[src/rtl/hdc_feature_collector_if.sv]
// ============================================================================
// Module      : hdc_feature_collector_if
// Description : Sample-in / frame-out handshake bundle for the HDC feature
//               collector. The slave modport is the collector side, the
//               master modport is the producer/consumer environment.
// Revision    : 1.0 - initial release
// ============================================================================
`default_nettype none

`ifndef TOTAL_NUM_CHANNEL
`define TOTAL_NUM_CHANNEL 4
`endif
`ifndef CHANNEL_WIDTH
`define CHANNEL_WIDTH 8
`endif

interface hdc_feature_collector_if #(
  parameter int NUM_CHANNEL   = `TOTAL_NUM_CHANNEL,
  parameter int CHANNEL_WIDTH = `CHANNEL_WIDTH
);
  logic [CHANNEL_WIDTH-1:0]             sin_data;
  logic                                 sin_valid;
  logic                                 sin_ready;
  logic [NUM_CHANNEL*CHANNEL_WIDTH-1:0] features_top;
  logic                                 fout_valid;
  logic                                 fout_ready;

  modport slave (
    input  sin_data,
    input  sin_valid,
    output sin_ready,
    output features_top,
    output fout_valid,
    input  fout_ready
  );

  modport master (
    output sin_data,
    output sin_valid,
    input  sin_ready,
    input  features_top,
    input  fout_valid,
    output fout_ready
  );
endinterface

`default_nettype wire

[src/rtl/hdc_feature_collector.sv]
// ============================================================================
// Module      : hdc_feature_collector
// Description : Serial-to-parallel collector feeding hdc_sensor_fusion. Packs
//               NUM_CHANNEL samples (first sample MSB-most) into one frame,
//               with one assembly register and one output register so that
//               collection of the next frame overlaps output of the current.
//               Optional macro HDC_COLLECTOR_LAST_CHECK_EN adds sin_last /
//               frame_err framing check.
// Revision    : 1.0 - initial release
// ============================================================================
`default_nettype none

`ifndef TOTAL_NUM_CHANNEL
`define TOTAL_NUM_CHANNEL 4
`endif
`ifndef CHANNEL_WIDTH
`define CHANNEL_WIDTH 8
`endif

module hdc_feature_collector #(
  parameter int NUM_CHANNEL   = `TOTAL_NUM_CHANNEL,
  parameter int CHANNEL_WIDTH = `CHANNEL_WIDTH,
  parameter int CNT_WIDTH     = 16
) (
  input  logic                  clk,
  input  logic                  rst,
  hdc_feature_collector_if.slave bus,
  output logic [CNT_WIDTH-1:0]  frame_count
`ifdef HDC_COLLECTOR_LAST_CHECK_EN
  ,
  input  logic                  sin_last,
  output logic                  frame_err
`endif
);

  localparam int IDX_W  = $clog2(NUM_CHANNEL);
  localparam int FEAT_W = NUM_CHANNEL * CHANNEL_WIDTH;

  localparam logic [IDX_W-1:0] c_LAST_IDX = IDX_W'(NUM_CHANNEL - 1);

  // COLLECT: accepting samples; HOLD: complete frame parked in the assembly
  // register waiting for the output register to free up.
  localparam logic [0:0] c_ST_COLLECT = 1'b0;
  localparam logic [0:0] c_ST_HOLD    = 1'b1;

  logic [0:0]           r_state;
  logic [IDX_W-1:0]     r_idx;
  logic [FEAT_W-1:0]    r_asm;
  logic [FEAT_W-1:0]    r_out;
  logic                 r_fout_valid;
  logic [CNT_WIDTH-1:0] r_frame_count;

  logic [FEAT_W-1:0]    w_asm_next;
  logic                 w_accept;
  logic                 w_slot_free;
  logic                 w_is_last;
  logic                 w_bad;

  // Ready depends only on registered state, never on sin_valid or fout_ready.
  assign bus.sin_ready    = (r_state == c_ST_COLLECT);
  assign bus.features_top = r_out;
  assign bus.fout_valid   = r_fout_valid;
  assign frame_count      = r_frame_count;

  assign w_accept    = bus.sin_valid && (r_state == c_ST_COLLECT);
  assign w_slot_free = !r_fout_valid || bus.fout_ready;
  assign w_is_last   = (r_idx == c_LAST_IDX);

`ifdef HDC_COLLECTOR_LAST_CHECK_EN
  // Framing error: sin_last must coincide exactly with the final channel.
  assign w_bad = (sin_last != w_is_last);
`else
  assign w_bad = 1'b0;
`endif

  // Assembly word with the current sample merged into slot r_idx.
  always_comb begin
    w_asm_next = r_asm;
    for (int k = 0; k < NUM_CHANNEL; k++) begin
      if (r_idx == IDX_W'(k)) begin
        w_asm_next[(NUM_CHANNEL-1-k)*CHANNEL_WIDTH +: CHANNEL_WIDTH] = bus.sin_data;
      end
    end
  end

  // Collection state machine, output register and frame counter.
  always_ff @(posedge clk or posedge rst) begin
    if (rst) begin
      r_state       <= c_ST_COLLECT;
      r_idx         <= '0;
      r_asm         <= '0;
      r_out         <= '0;
      r_fout_valid  <= 1'b0;
      r_frame_count <= '0;
    end else begin
      // Downstream handshake frees the slot; a frame loaded below overrides.
      if (r_fout_valid && bus.fout_ready) begin
        r_fout_valid <= 1'b0;
      end

      case (r_state)
        c_ST_COLLECT: begin
          if (w_accept) begin
            if (w_bad) begin
              r_idx <= '0;
            end else if (w_is_last) begin
              r_idx <= '0;
              if (w_slot_free) begin
                r_out         <= w_asm_next;
                r_fout_valid  <= 1'b1;
                r_frame_count <= r_frame_count + CNT_WIDTH'(1);
              end else begin
                r_asm   <= w_asm_next;
                r_state <= c_ST_HOLD;
              end
            end else begin
              r_asm <= w_asm_next;
              r_idx <= r_idx + IDX_W'(1);
            end
          end
        end

        c_ST_HOLD: begin
          if (w_slot_free) begin
            r_out         <= r_asm;
            r_fout_valid  <= 1'b1;
            r_frame_count <= r_frame_count + CNT_WIDTH'(1);
            r_idx         <= '0;
            r_state       <= c_ST_COLLECT;
          end
        end

        default: r_state <= c_ST_COLLECT;
      endcase
    end
  end

`ifdef HDC_COLLECTOR_LAST_CHECK_EN
  logic r_frame_err;

  // One-cycle error pulse for every accepted beat that breaks framing.
  always_ff @(posedge clk or posedge rst) begin
    if (rst) begin
      r_frame_err <= 1'b0;
    end else begin
      r_frame_err <= w_accept && w_bad;
    end
  end

  assign frame_err = r_frame_err;
`endif

endmodule

`default_nettype wire

[src/flat_wrapper.sv]
// flat-port wrapper written by rule: the top's interface ports become plain ports
module hdc_feature_collector_flat 
#(
  parameter int NUM_CHANNEL   = `TOTAL_NUM_CHANNEL,
  parameter int CHANNEL_WIDTH = `CHANNEL_WIDTH,
  parameter int CNT_WIDTH     = 16
)
  (clk, rst, frame_count, bus_sin_data, bus_sin_valid, bus_sin_ready, bus_features_top, bus_fout_valid, bus_fout_ready);
  hdc_feature_collector_if #(.NUM_CHANNEL(NUM_CHANNEL), .CHANNEL_WIDTH(CHANNEL_WIDTH)) bus_i ();
  input  logic clk;
  input  logic rst;
  output logic [CNT_WIDTH-1:0] frame_count;
  input wire logic [$bits(bus_i.sin_data)-1:0] bus_sin_data;
  input wire logic [$bits(bus_i.sin_valid)-1:0] bus_sin_valid;
  output wire logic [$bits(bus_i.sin_ready)-1:0] bus_sin_ready;
  output wire logic [$bits(bus_i.features_top)-1:0] bus_features_top;
  output wire logic [$bits(bus_i.fout_valid)-1:0] bus_fout_valid;
  input wire logic [$bits(bus_i.fout_ready)-1:0] bus_fout_ready;
  assign bus_i.sin_data = bus_sin_data;
  assign bus_i.sin_valid = bus_sin_valid;
  assign bus_sin_ready = bus_i.sin_ready;
  assign bus_features_top = bus_i.features_top;
  assign bus_fout_valid = bus_i.fout_valid;
  assign bus_i.fout_ready = bus_fout_ready;
  hdc_feature_collector #(.NUM_CHANNEL(NUM_CHANNEL), .CHANNEL_WIDTH(CHANNEL_WIDTH), .CNT_WIDTH(CNT_WIDTH)) u_core (.clk(clk), .rst(rst), .bus(bus_i), .frame_count(frame_count));
endmodule
[config.mk]
export PLATFORM = asap7
export DESIGN_NAME = hdc_feature_collector_flat
export DESIGN_NICKNAME = d
export VERILOG_FILES = /design/src/rtl/hdc_feature_collector_if.sv /design/src/rtl/hdc_feature_collector.sv /design/src/flat_wrapper.sv
export SDC_FILE = /design/constraint.sdc
export NUM_CORES = 1
export LEC_CHECK = 0
export ABC_CLOCK_PERIOD_IN_PS = 375
export BUFFER_PORTS_ARGS = -buffer_cell BUFx2_ASAP7_75t_R
export CAP_MARGIN = 20
export CELL_PAD_IN_SITES_DETAIL_PLACEMENT = 0
export CELL_PAD_IN_SITES_GLOBAL_PLACEMENT = 1
export CORE_MARGIN = 1.5
export CORE_UTILIZATION = 47
export CORNER = TC
export CTS_CLUSTER_SIZE = 25
export DETAILED_ROUTE_END_ITERATION = 8
export PLACE_DENSITY_LB_ADDON = 0.1
export SLEW_MARGIN = 20
export SYNTH_ARGS = -nofsm -noshare
export SYNTH_HDL_FRONTEND = slang
export SYNTH_SLANG_ARGS = --single-unit
export TNS_END_PERCENT = 100
[constraint.sdc]
# times in ps, capacitances in fF
create_clock -name clk -period 375 [get_ports clk]
set_input_delay 75 -clock clk [delete_from_list [all_inputs] [get_ports clk]]
set_output_delay 75 -clock clk [all_outputs]
set_load 2 [all_outputs]
After elaboration in Yosys (flattened, before gate mapping). Index checks and enable logic that the tools add are counted.

Add/subtract/negate cells: 2. Eq/ne operators: 8. Multiplexer cells: 28. Bitwise gates (word level): 1. Reductions and logical operators: 9.

Operators by type and width (count): $mux W32 (6); $pmux W32 S2 (1); $mux W16 (3); $mux W8 (4); $pmux W16 S2 (1); $add A16 B1 Y16 const B (1); $mux W1 (7); $mux W2 (3); $ne A2 B1 Y1 const B (3); $eq A2 B2 Y1 const B (2); $ne A2 B2 Y1 const B (2); $pmux W1 S2 (2); $pmux W2 S2 (1); $reduce_and A2 Y1 (2); $reduce_and A4 Y1 (1); $reduce_and A3 Y1 (1); $add A2 B1 Y2 const B (1); $eq A2 B1 Y1 const B (1); $logic_and A1 B1 Y1 (2); $logic_not A2 Y1 (1); $logic_not A1 Y1 (1); $logic_or A1 B1 Y1 (1); $not A1 Y1 (1).

Bits in registers: 84. Input port bits: 12.

Logic depth before layout (Yosys ltp). Gate-level depths: netlist of run 1.

Word-level depth: 6. Gate-level depth with buffers: 7. Depth with buffers taken out: 4.

Worst setup path after synthesis of run 1. No wires, ideal clock.

Kind: register -> register. Start: reg u_core.r_state. End: reg u_core.r_asm[0]. Data arrival time: 245.7 ps. Required time: 356.2 ps. Slack: 110.5 ps. Stages on the path, launching flop included: 8. Buffers on the path: 3. Period minus slack after synthesis: 264.5 ps. Path through: DFFASRHQNx1 > BUFx4f > INVx1 > OR5x1 > BUFx3 > BUFx4f > NAND2x1 > OA21x2.

Cells in the longest elaborated chain, start to end: 3.

RTL lines: start, declared (line hdc_feature_collector.sv:46) `logic [0:0] r_state;`; start signal, assigned (line hdc_feature_collector.sv:89) `r_state <= c_ST_COLLECT;`; start signal, assigned (line hdc_feature_collector.sv:114) `r_state <= c_ST_HOLD;`; start signal, assigned (line hdc_feature_collector.sv:129) `r_state <= c_ST_COLLECT;`; $not A1 Y1 (no source line) (*); $logic_and A1 B1 Y1 (line hdc_feature_collector.sv:65) `assign w_accept = bus.sin_valid && (r_state == c_ST_COLLECT);`; $reduce_and A3 Y1 (no source line) (*); end signal, assigned (line hdc_feature_collector.sv:113) `r_asm <= w_asm_next;`; end signal, assigned (line hdc_feature_collector.sv:117) `r_asm <= w_asm_next;`; end, declared (line hdc_feature_collector.sv:48) `logic [FEAT_W-1:0] r_asm;`.

Mark *: on every way between the ends. The rest lies on a longest branch, timed or not. A chain may end at the register's enable or synchronous reset.

Worst setup path after layout of run 1.
Start: reg u_core.r_state. End: reg u_core.r_asm[4].

Same word-level chain as after synthesis.

==> qor.txt, run 1 <==
status: completed
nets: 548
die width: 14.3 µm
CTS max path bufs: 2
Synth Instances: 396
Worst Path Required: 422 ps
H-tree depth: 3
Peak supply drop: 6.27 mV
clock latency on the worst-skew pair: 64 ps
critical path type: flip-flop to flip-flop
IO Port Bufs: 61
worst r2r path cells: 4
syn_area_per_cell: 0.152 µm²
cts bufs inserted: 9
Die Span Y: 14.3 µm
register area share after synthesis: 0.530
Setup Skew: 4.07 ps
Worst slew margin: 0.535
DRC errors left: 0
Top Ports: 62
core area: 125 µm²
setup ws final: 37.8 ps
first-pass GRT wire length: 1.93 mm
n_diodes: 0
pin count of the biggest net entering global routing: 35
Pleak: 0.0479 µW
vias in the first global route: 3715
CP max FO: 16
Die ar.: 205 µm²
Synth Register Bits: 84
post-synth top area cell: DFFASRHQNx1
setup violators final: 0
post-place setup slack: 46.8 ps
Post-Route Utilization: 0.569
FILL cells: 731
placer congestion estimate: 0.541
power per cell area: 16400 nW/µm²
Post-CTS Hold Buffers: 0
vias per inst: 6.53
Pre-antenna DRT Iters: 4
yosys warns: 1
detailed-route wire length: 1.20 mm
top cells by area, synth: DFFASRHQNx1, OA211x2, AOI21x1
fmax: 2970 MHz
Resize count post-CTS: 0
Starting Density: 0.481
max_cap viols: 0
fraction of layout cells with a size suffix above 1: 0.279
Power Total: 1160 µW
RSZ-0062 raised after global routing: false
area of the mapped netlist: 60.0 µm²
worst hold path cell count: 2
Core Rows: 41
CP Launch Type: flip-flop
worst-margin pin slew: 149 ps
setup_tns: 0 ps
Final period util: 0.899
Clock power frac: 0.144
CTS Root Buffer Type: BUFx4
Fin. Hold Viols: 0
DRT iter0 DRCs: 143
total track usage: 0.0727
Area Growth Syn to Fin: 18.4%
sequential share of power: 0.445
Yosys cell types: 28
HPWL Detailed: 867 µm
Sink Count: 84
Comb pwr share: 0.411
Crit path arrival time: 384 ps
# Post-CTS Setup Buffers: 0
Psw: 424 µW
final instance area: 71.1 µm²
Critical Path End Type: flip-flop
vias post-DR: 4071
internal power: 739 µW
Wirelength per Cell: 1.92 µm
post-layout min period: 337 ps
Switching Share: 0.364
grt total ovfl: 0
Final ANT Viol Nets: 0
clk slew on worst S/H paths: 24 ps
Synth top area share: 0.530
Placement Cell Area: 69.3 µm²
max-slew violation count: 0
worst hold path type: input pin to flip-flop
CTS tree: built
-- cell type report --
| type | count | area (µm²) | share of cell area |
|---|---|---|---|
| tie | 84 | 3.67 | 0.0517 |
| sequential | 84 | 31.8 | 0.448 |
| timing repair buffer | 70 | 5.35 | 0.0753 |
| clock buffer | 16 | 1.79 | 0.0252 |
| inverter | 64 | 2.83 | 0.0398 |
| tap | 82 | 2.39 | 0.0336 |
| multi-input combinational | 223 | 23.2 | 0.326 |
-- cells in the mapped netlist, drive strengths merged --
cell,number
OA21,12
AND2,3
INV,64
OAI21,1
OR2,5
XNOR2,14
NAND2,19
AO32,1
BUF,24
NOR2,29
TIEHI,1
OR4,11
AND3,2
OR3,18
AO221,1
OA211,32
AOI211,1
AO21,36
AOI21,31
AND4,3
DFFASRHQN,84
OR5,4
-- cells by family (layout without fill, tap and decap cells) --
group           count (synthesis)  count (layout)  share of synthesized area
compound gates                115             115                      0.204
other cells                     1              84                   0.000729
simple gates                   94              94                      0.143
flops                          84              84                      0.530
xor+xnor                       14              14                     0.0389
buf+inv                        88             150                     0.0828
-- registers in the layout, summed over array words and instances, names as in the netlist --
signal                   count
u_core.r_asm                32
u_core.bus.features_top     32
u_core.bus.fout_valid        1
u_core.r_idx                 2
u_core.frame_count          16
u_core.r_state               1
-- critical path: stages (launching register included) --
cell and delay (ps):
DFFASRHQNx1 99, INVx1 56, OR5x1 106, NAND2x1 29, OA21x2 25
-- per-layer routing --
| metal | routed length, µm | global-route usage | up-vias |
|---|---|---|---|
| M2 | 485 | 0.173 | 2272 |
| M6 | 0 | 0 | 0 |
| M1 | - | - | 1503 |
| M4 | 104 | 0.0226 | 52 |
| M5 | 38 | 0.0271 | 0 |
| M3 | 568 | 0.135 | 244 |
| M7 | 0 | 0 | - |
-- power by group through the flow --
stage | combinational (µW) | sequential [µW] | clock [µW]
6_report | 478 | 517 | 167
5_1_grt | 507 | 525 | 179
4_1_cts | 482 | 517 | 172
3_5_place_dp | 481 | 525 | 0
3_3_place_gp | 476 | 524 | 0
2_1_floorplan | 401 | 508 | 0
-- final timing paths --
path | startpoint | end | slack [ps]
setup / recovery | u_core.r_state | u_core.r_asm[4] | 38
setup reg to reg | u_core.r_state | u_core.r_asm[4] | 38
hold reg to reg | u_core.bus.features_top[23] | u_core.bus.features_top[23] | 57
max in group asynchronous | rst | u_core.r_idx[0] | 239
min in group asynchronous | rst | u_core.frame_count[13] | 41
hold / removal | bus_sin_data[6] | u_core.r_asm[30] | 41
-- through the flow --
stage / cells / hold slack, ps
5_1_grt: 623 / 36.3
4_1_cts: 623 / 38.8
6_report: 623 / 40.5
3_3_place_gp: 607 / 57.3
3_5_place_dp: 607 / 57.9
2_1_floorplan: 479 / 56.0
-- cell usage in the layout (no fill, tap or decap), types with 3 or more instances in the layout --
cell type	count
AO21x1	36
NAND2x1	19
AND4x1	3
DFFASRHQNx1	84
OA211x2	32
OR3x1	18
OA21x2	12
XNOR2x1	6
AOI21x1	31
AND2x2	3
BUFx2	65
BUFx3	7
TIEHIx1	84
NOR2x1	29
INVx1	62
OR5x1	4
OR2x2	5
BUFx4	9
OR4x1	9
XNOR2x2	8
Note: power is estimated with default switching activity, not from simulation.
==> run 2, diff against run 1 <==
--- a/config.mk
+++ b/config.mk
@@ -16,6 +16,7 @@
 export CTS_CLUSTER_SIZE = 25
 export DETAILED_ROUTE_END_ITERATION = 8
 export PLACE_DENSITY_LB_ADDON = 0.1
+export SETUP_SLACK_MARGIN = 40.0
 export SLEW_MARGIN = 20
 export SYNTH_ARGS = -nofsm -noshare
 export SYNTH_HDL_FRONTEND = slang
==> run 2 against run 1 <==
- clock skew about the same
- global-route usage unchanged
- sequential power about the same
- final cell count unchanged
- die area unchanged
- utilization about the same
- critical endpoint unchanged
- power about the same
- combinational power about the same
- highest routed layer unchanged
- sequential cell count unchanged
- count of clock-buffer cells in the layout unchanged
- non-clock buffer count unchanged
- maximum frequency increased by 5.7%
==> qor.txt, run 2 (synthesized netlist as in run 1, its figures left out) <==
status: completed
nets: 548 (unchanged)
final hold slack: 40.5 ps (+0.000100 ps)
RSZ-0062 raised after global routing: false
Cell Count, Final, Fillers Out: 623 (unchanged)
Die Span Y: 14.3 µm (unchanged)
Resize count post-CTS: 0 (unchanged)
Final period util: 0.851 (-0.0483)
cts bufs inserted: 9 (unchanged)
setup violators final: 0 (unchanged)
Psw: 424 µW (about the same)
CTS Root Buffer Type: BUFx4
Inst Count DP: 607 (unchanged)
Setup Skew: 4.08 ps (+0.00652 ps)
clk slew on worst S/H paths: 24 ps (about the same)
DRT iter0 DRCs: 143 (unchanged)
worst-margin pin slew: 149 ps (+0.000214 ps)
H-tree depth: 3 (unchanged)
IO Port Bufs: 61 (unchanged)
internal power: 739 µW (about the same)
Post-CTS Hold Buffers: 0 (unchanged)
Pre-antenna DRT Iters: 4 (unchanged)
fmax: 3130 MHz (+5.7%)
first-pass GRT wire length: 1.93 mm (unchanged)
Critical Path, Cell by Cell: INVx1 -> OR5x2 -> NAND2x1 -> OA21x2
pin count of the biggest net entering global routing: 35 (unchanged)
Clock power frac: 0.144 (about the same)
post-layout min period: 319 ps (-18.1 ps)
max-slew violation count: 0 (unchanged)
Fin. Hold Viols: 0 (unchanged)
DRC errors left: 0 (unchanged)
Core Rows: 41 (unchanged)
Wirelength per Cell: 1.92 µm (unchanged)
CTS max path bufs: 2 (unchanged)
sequential share of power: 0.445 (about the same)
core area: 125 µm² (unchanged)
CTS tree: built
Top Ports: 62 (unchanged)
M4 Routed Length: 104 µm (unchanged)
M3 WL post-DR: 568 µm (unchanged)
CP max FO: 16 (unchanged)
clock latency on the worst-skew pair: 64 ps (about the same)
grt total ovfl: 0 (unchanged)
power per cell area: 16300 nW/µm² (about the same)
Final ANT Viol Nets: 0 (unchanged)
die width: 14.3 µm (unchanged)
FILL cells: 730 (-0.14%)
setup ws final: 56.0 ps (+18.1 ps)
vias post-DR: 4071 (unchanged)
most frequent cells in the layout: DFFASRHQNx1, TIEHIx1, BUFx2
Worst Path Required: 422 ps (about the same)
total track usage: 0.0727 (unchanged)
Critical Path End Type: flip-flop
Starting Density: 0.481 (unchanged)
Area Growth Syn to Fin: 18.4% (about the same)
Crit path arrival time: 366 ps (-18 ps)
# Post-CTS Setup Buffers: 0 (unchanged)
wl on M2: 485 µm (unchanged)
fraction of layout cells with a size suffix above 1: 0.281 (+0.00185)
post-place setup slack: 46.8 ps (unchanged)
Worst slew margin: 0.535 (about the same)
multi-input logic area: 23.2 µm² (about the same)
max incr delay on CP: 99 ps (-7 ps)
worst hold path type: input pin to flip-flop
Pleak: 0.0480 µW (+0.11%)
max_cap viols: 0 (unchanged)
placer congestion estimate: 0.541 (unchanged)
Comb pwr share: 0.411 (about the same)
Peak supply drop: 6.27 mV (about the same)
vias in the first global route: 3715 (unchanged)
Sink Count: 84 (unchanged)
n_diodes: 0 (unchanged)
FF-to-FF setup slack: 56 ps (+18 ps)
detailed-route wire length: 1.20 mm (unchanged)
Switching Share: 0.364 (about the same)
HPWL Detailed: 867 µm (unchanged)
Die ar.: 205 µm² (unchanged)
vias per inst: 6.53 (unchanged)
critical path type: flip-flop to flip-flop
CP Launch Type: flip-flop
Sequential Area: 31.8 µm² (unchanged)
Max stage delay cell, worst path: DFFASRHQNx1
setup_tns: 0 ps (unchanged)
## run 2: cell count changes in the layout (fill, tap and decap cells not counted)
cell | before | now
OR5x1 | 4 | 3
OR5x2 | 0 | 1
## run 2: layout make-up
cell class              instances  area share
flip-flops and latches         84       0.448
multi-input cells             223       0.326
repair buffers                 70      0.0753
tie cells                      84      0.0517
inverters                      64      0.0398
well taps                      82      0.0336
clock buffers                  16      0.0252
## run 2: path summary, 6_finish.rpt
kind,from,end,depth (start not counted)
setup / recovery,u_core.r_state,u_core.r_asm[4],4
hold / removal,bus_sin_data[6],u_core.r_asm[30],2
setup reg to reg,u_core.r_state,u_core.r_asm[4],4
hold reg to reg,u_core.bus.features_top[23],u_core.bus.features_top[23],1
max in group asynchronous,rst,u_core.r_idx[0],3
min in group asynchronous,rst,u_core.frame_count[13],2
## run 2: power by group through the flow
stage / registers (µW) / clock network (µW) / logic (µW)
after global routing: 525 / 179 / 507
after detailed placement: 525 / 0 / 481
after floorplan: 508 / 0 / 401
final: 517 / 168 / 478
after CTS: 517 / 172 / 482
after global placement: 524 / 0 / 476
## run 2: routing by layer
layer  global-route usage  vias to the layer above  part of all wire
M5                 0.0271                        0             0.032
M4                 0.0226                       52             0.087
M2                  0.173                     2273              0.41
M3                  0.135                      243              0.47
M1                      -                     1503                 -
M6                      0                        0                 0
M7                      0                        -                 0
## run 2: per-stage QoR
| stage | util | power [µW] | area (µm²) |
|---|---|---|---|
| after floorplan | - | 909 | 63.7 |
| after global routing | 0.569 | 1210 | 71.1 |
| after global placement | 0.555 | 999 | 69.3 |
| after detailed placement | 0.555 | 1010 | 69.3 |
| final | 0.569 | 1160 | 71.1 |
| after CTS | 0.569 | 1170 | 71.1 |
## run 2: critical path: cells and delay by family, from the launching register on
kind	cells	cell delay, ps
and+or+nand+nor	2	118
DFF	1	99
buffers and inverters	1	56
AOI/OAI and AO/OA	1	24
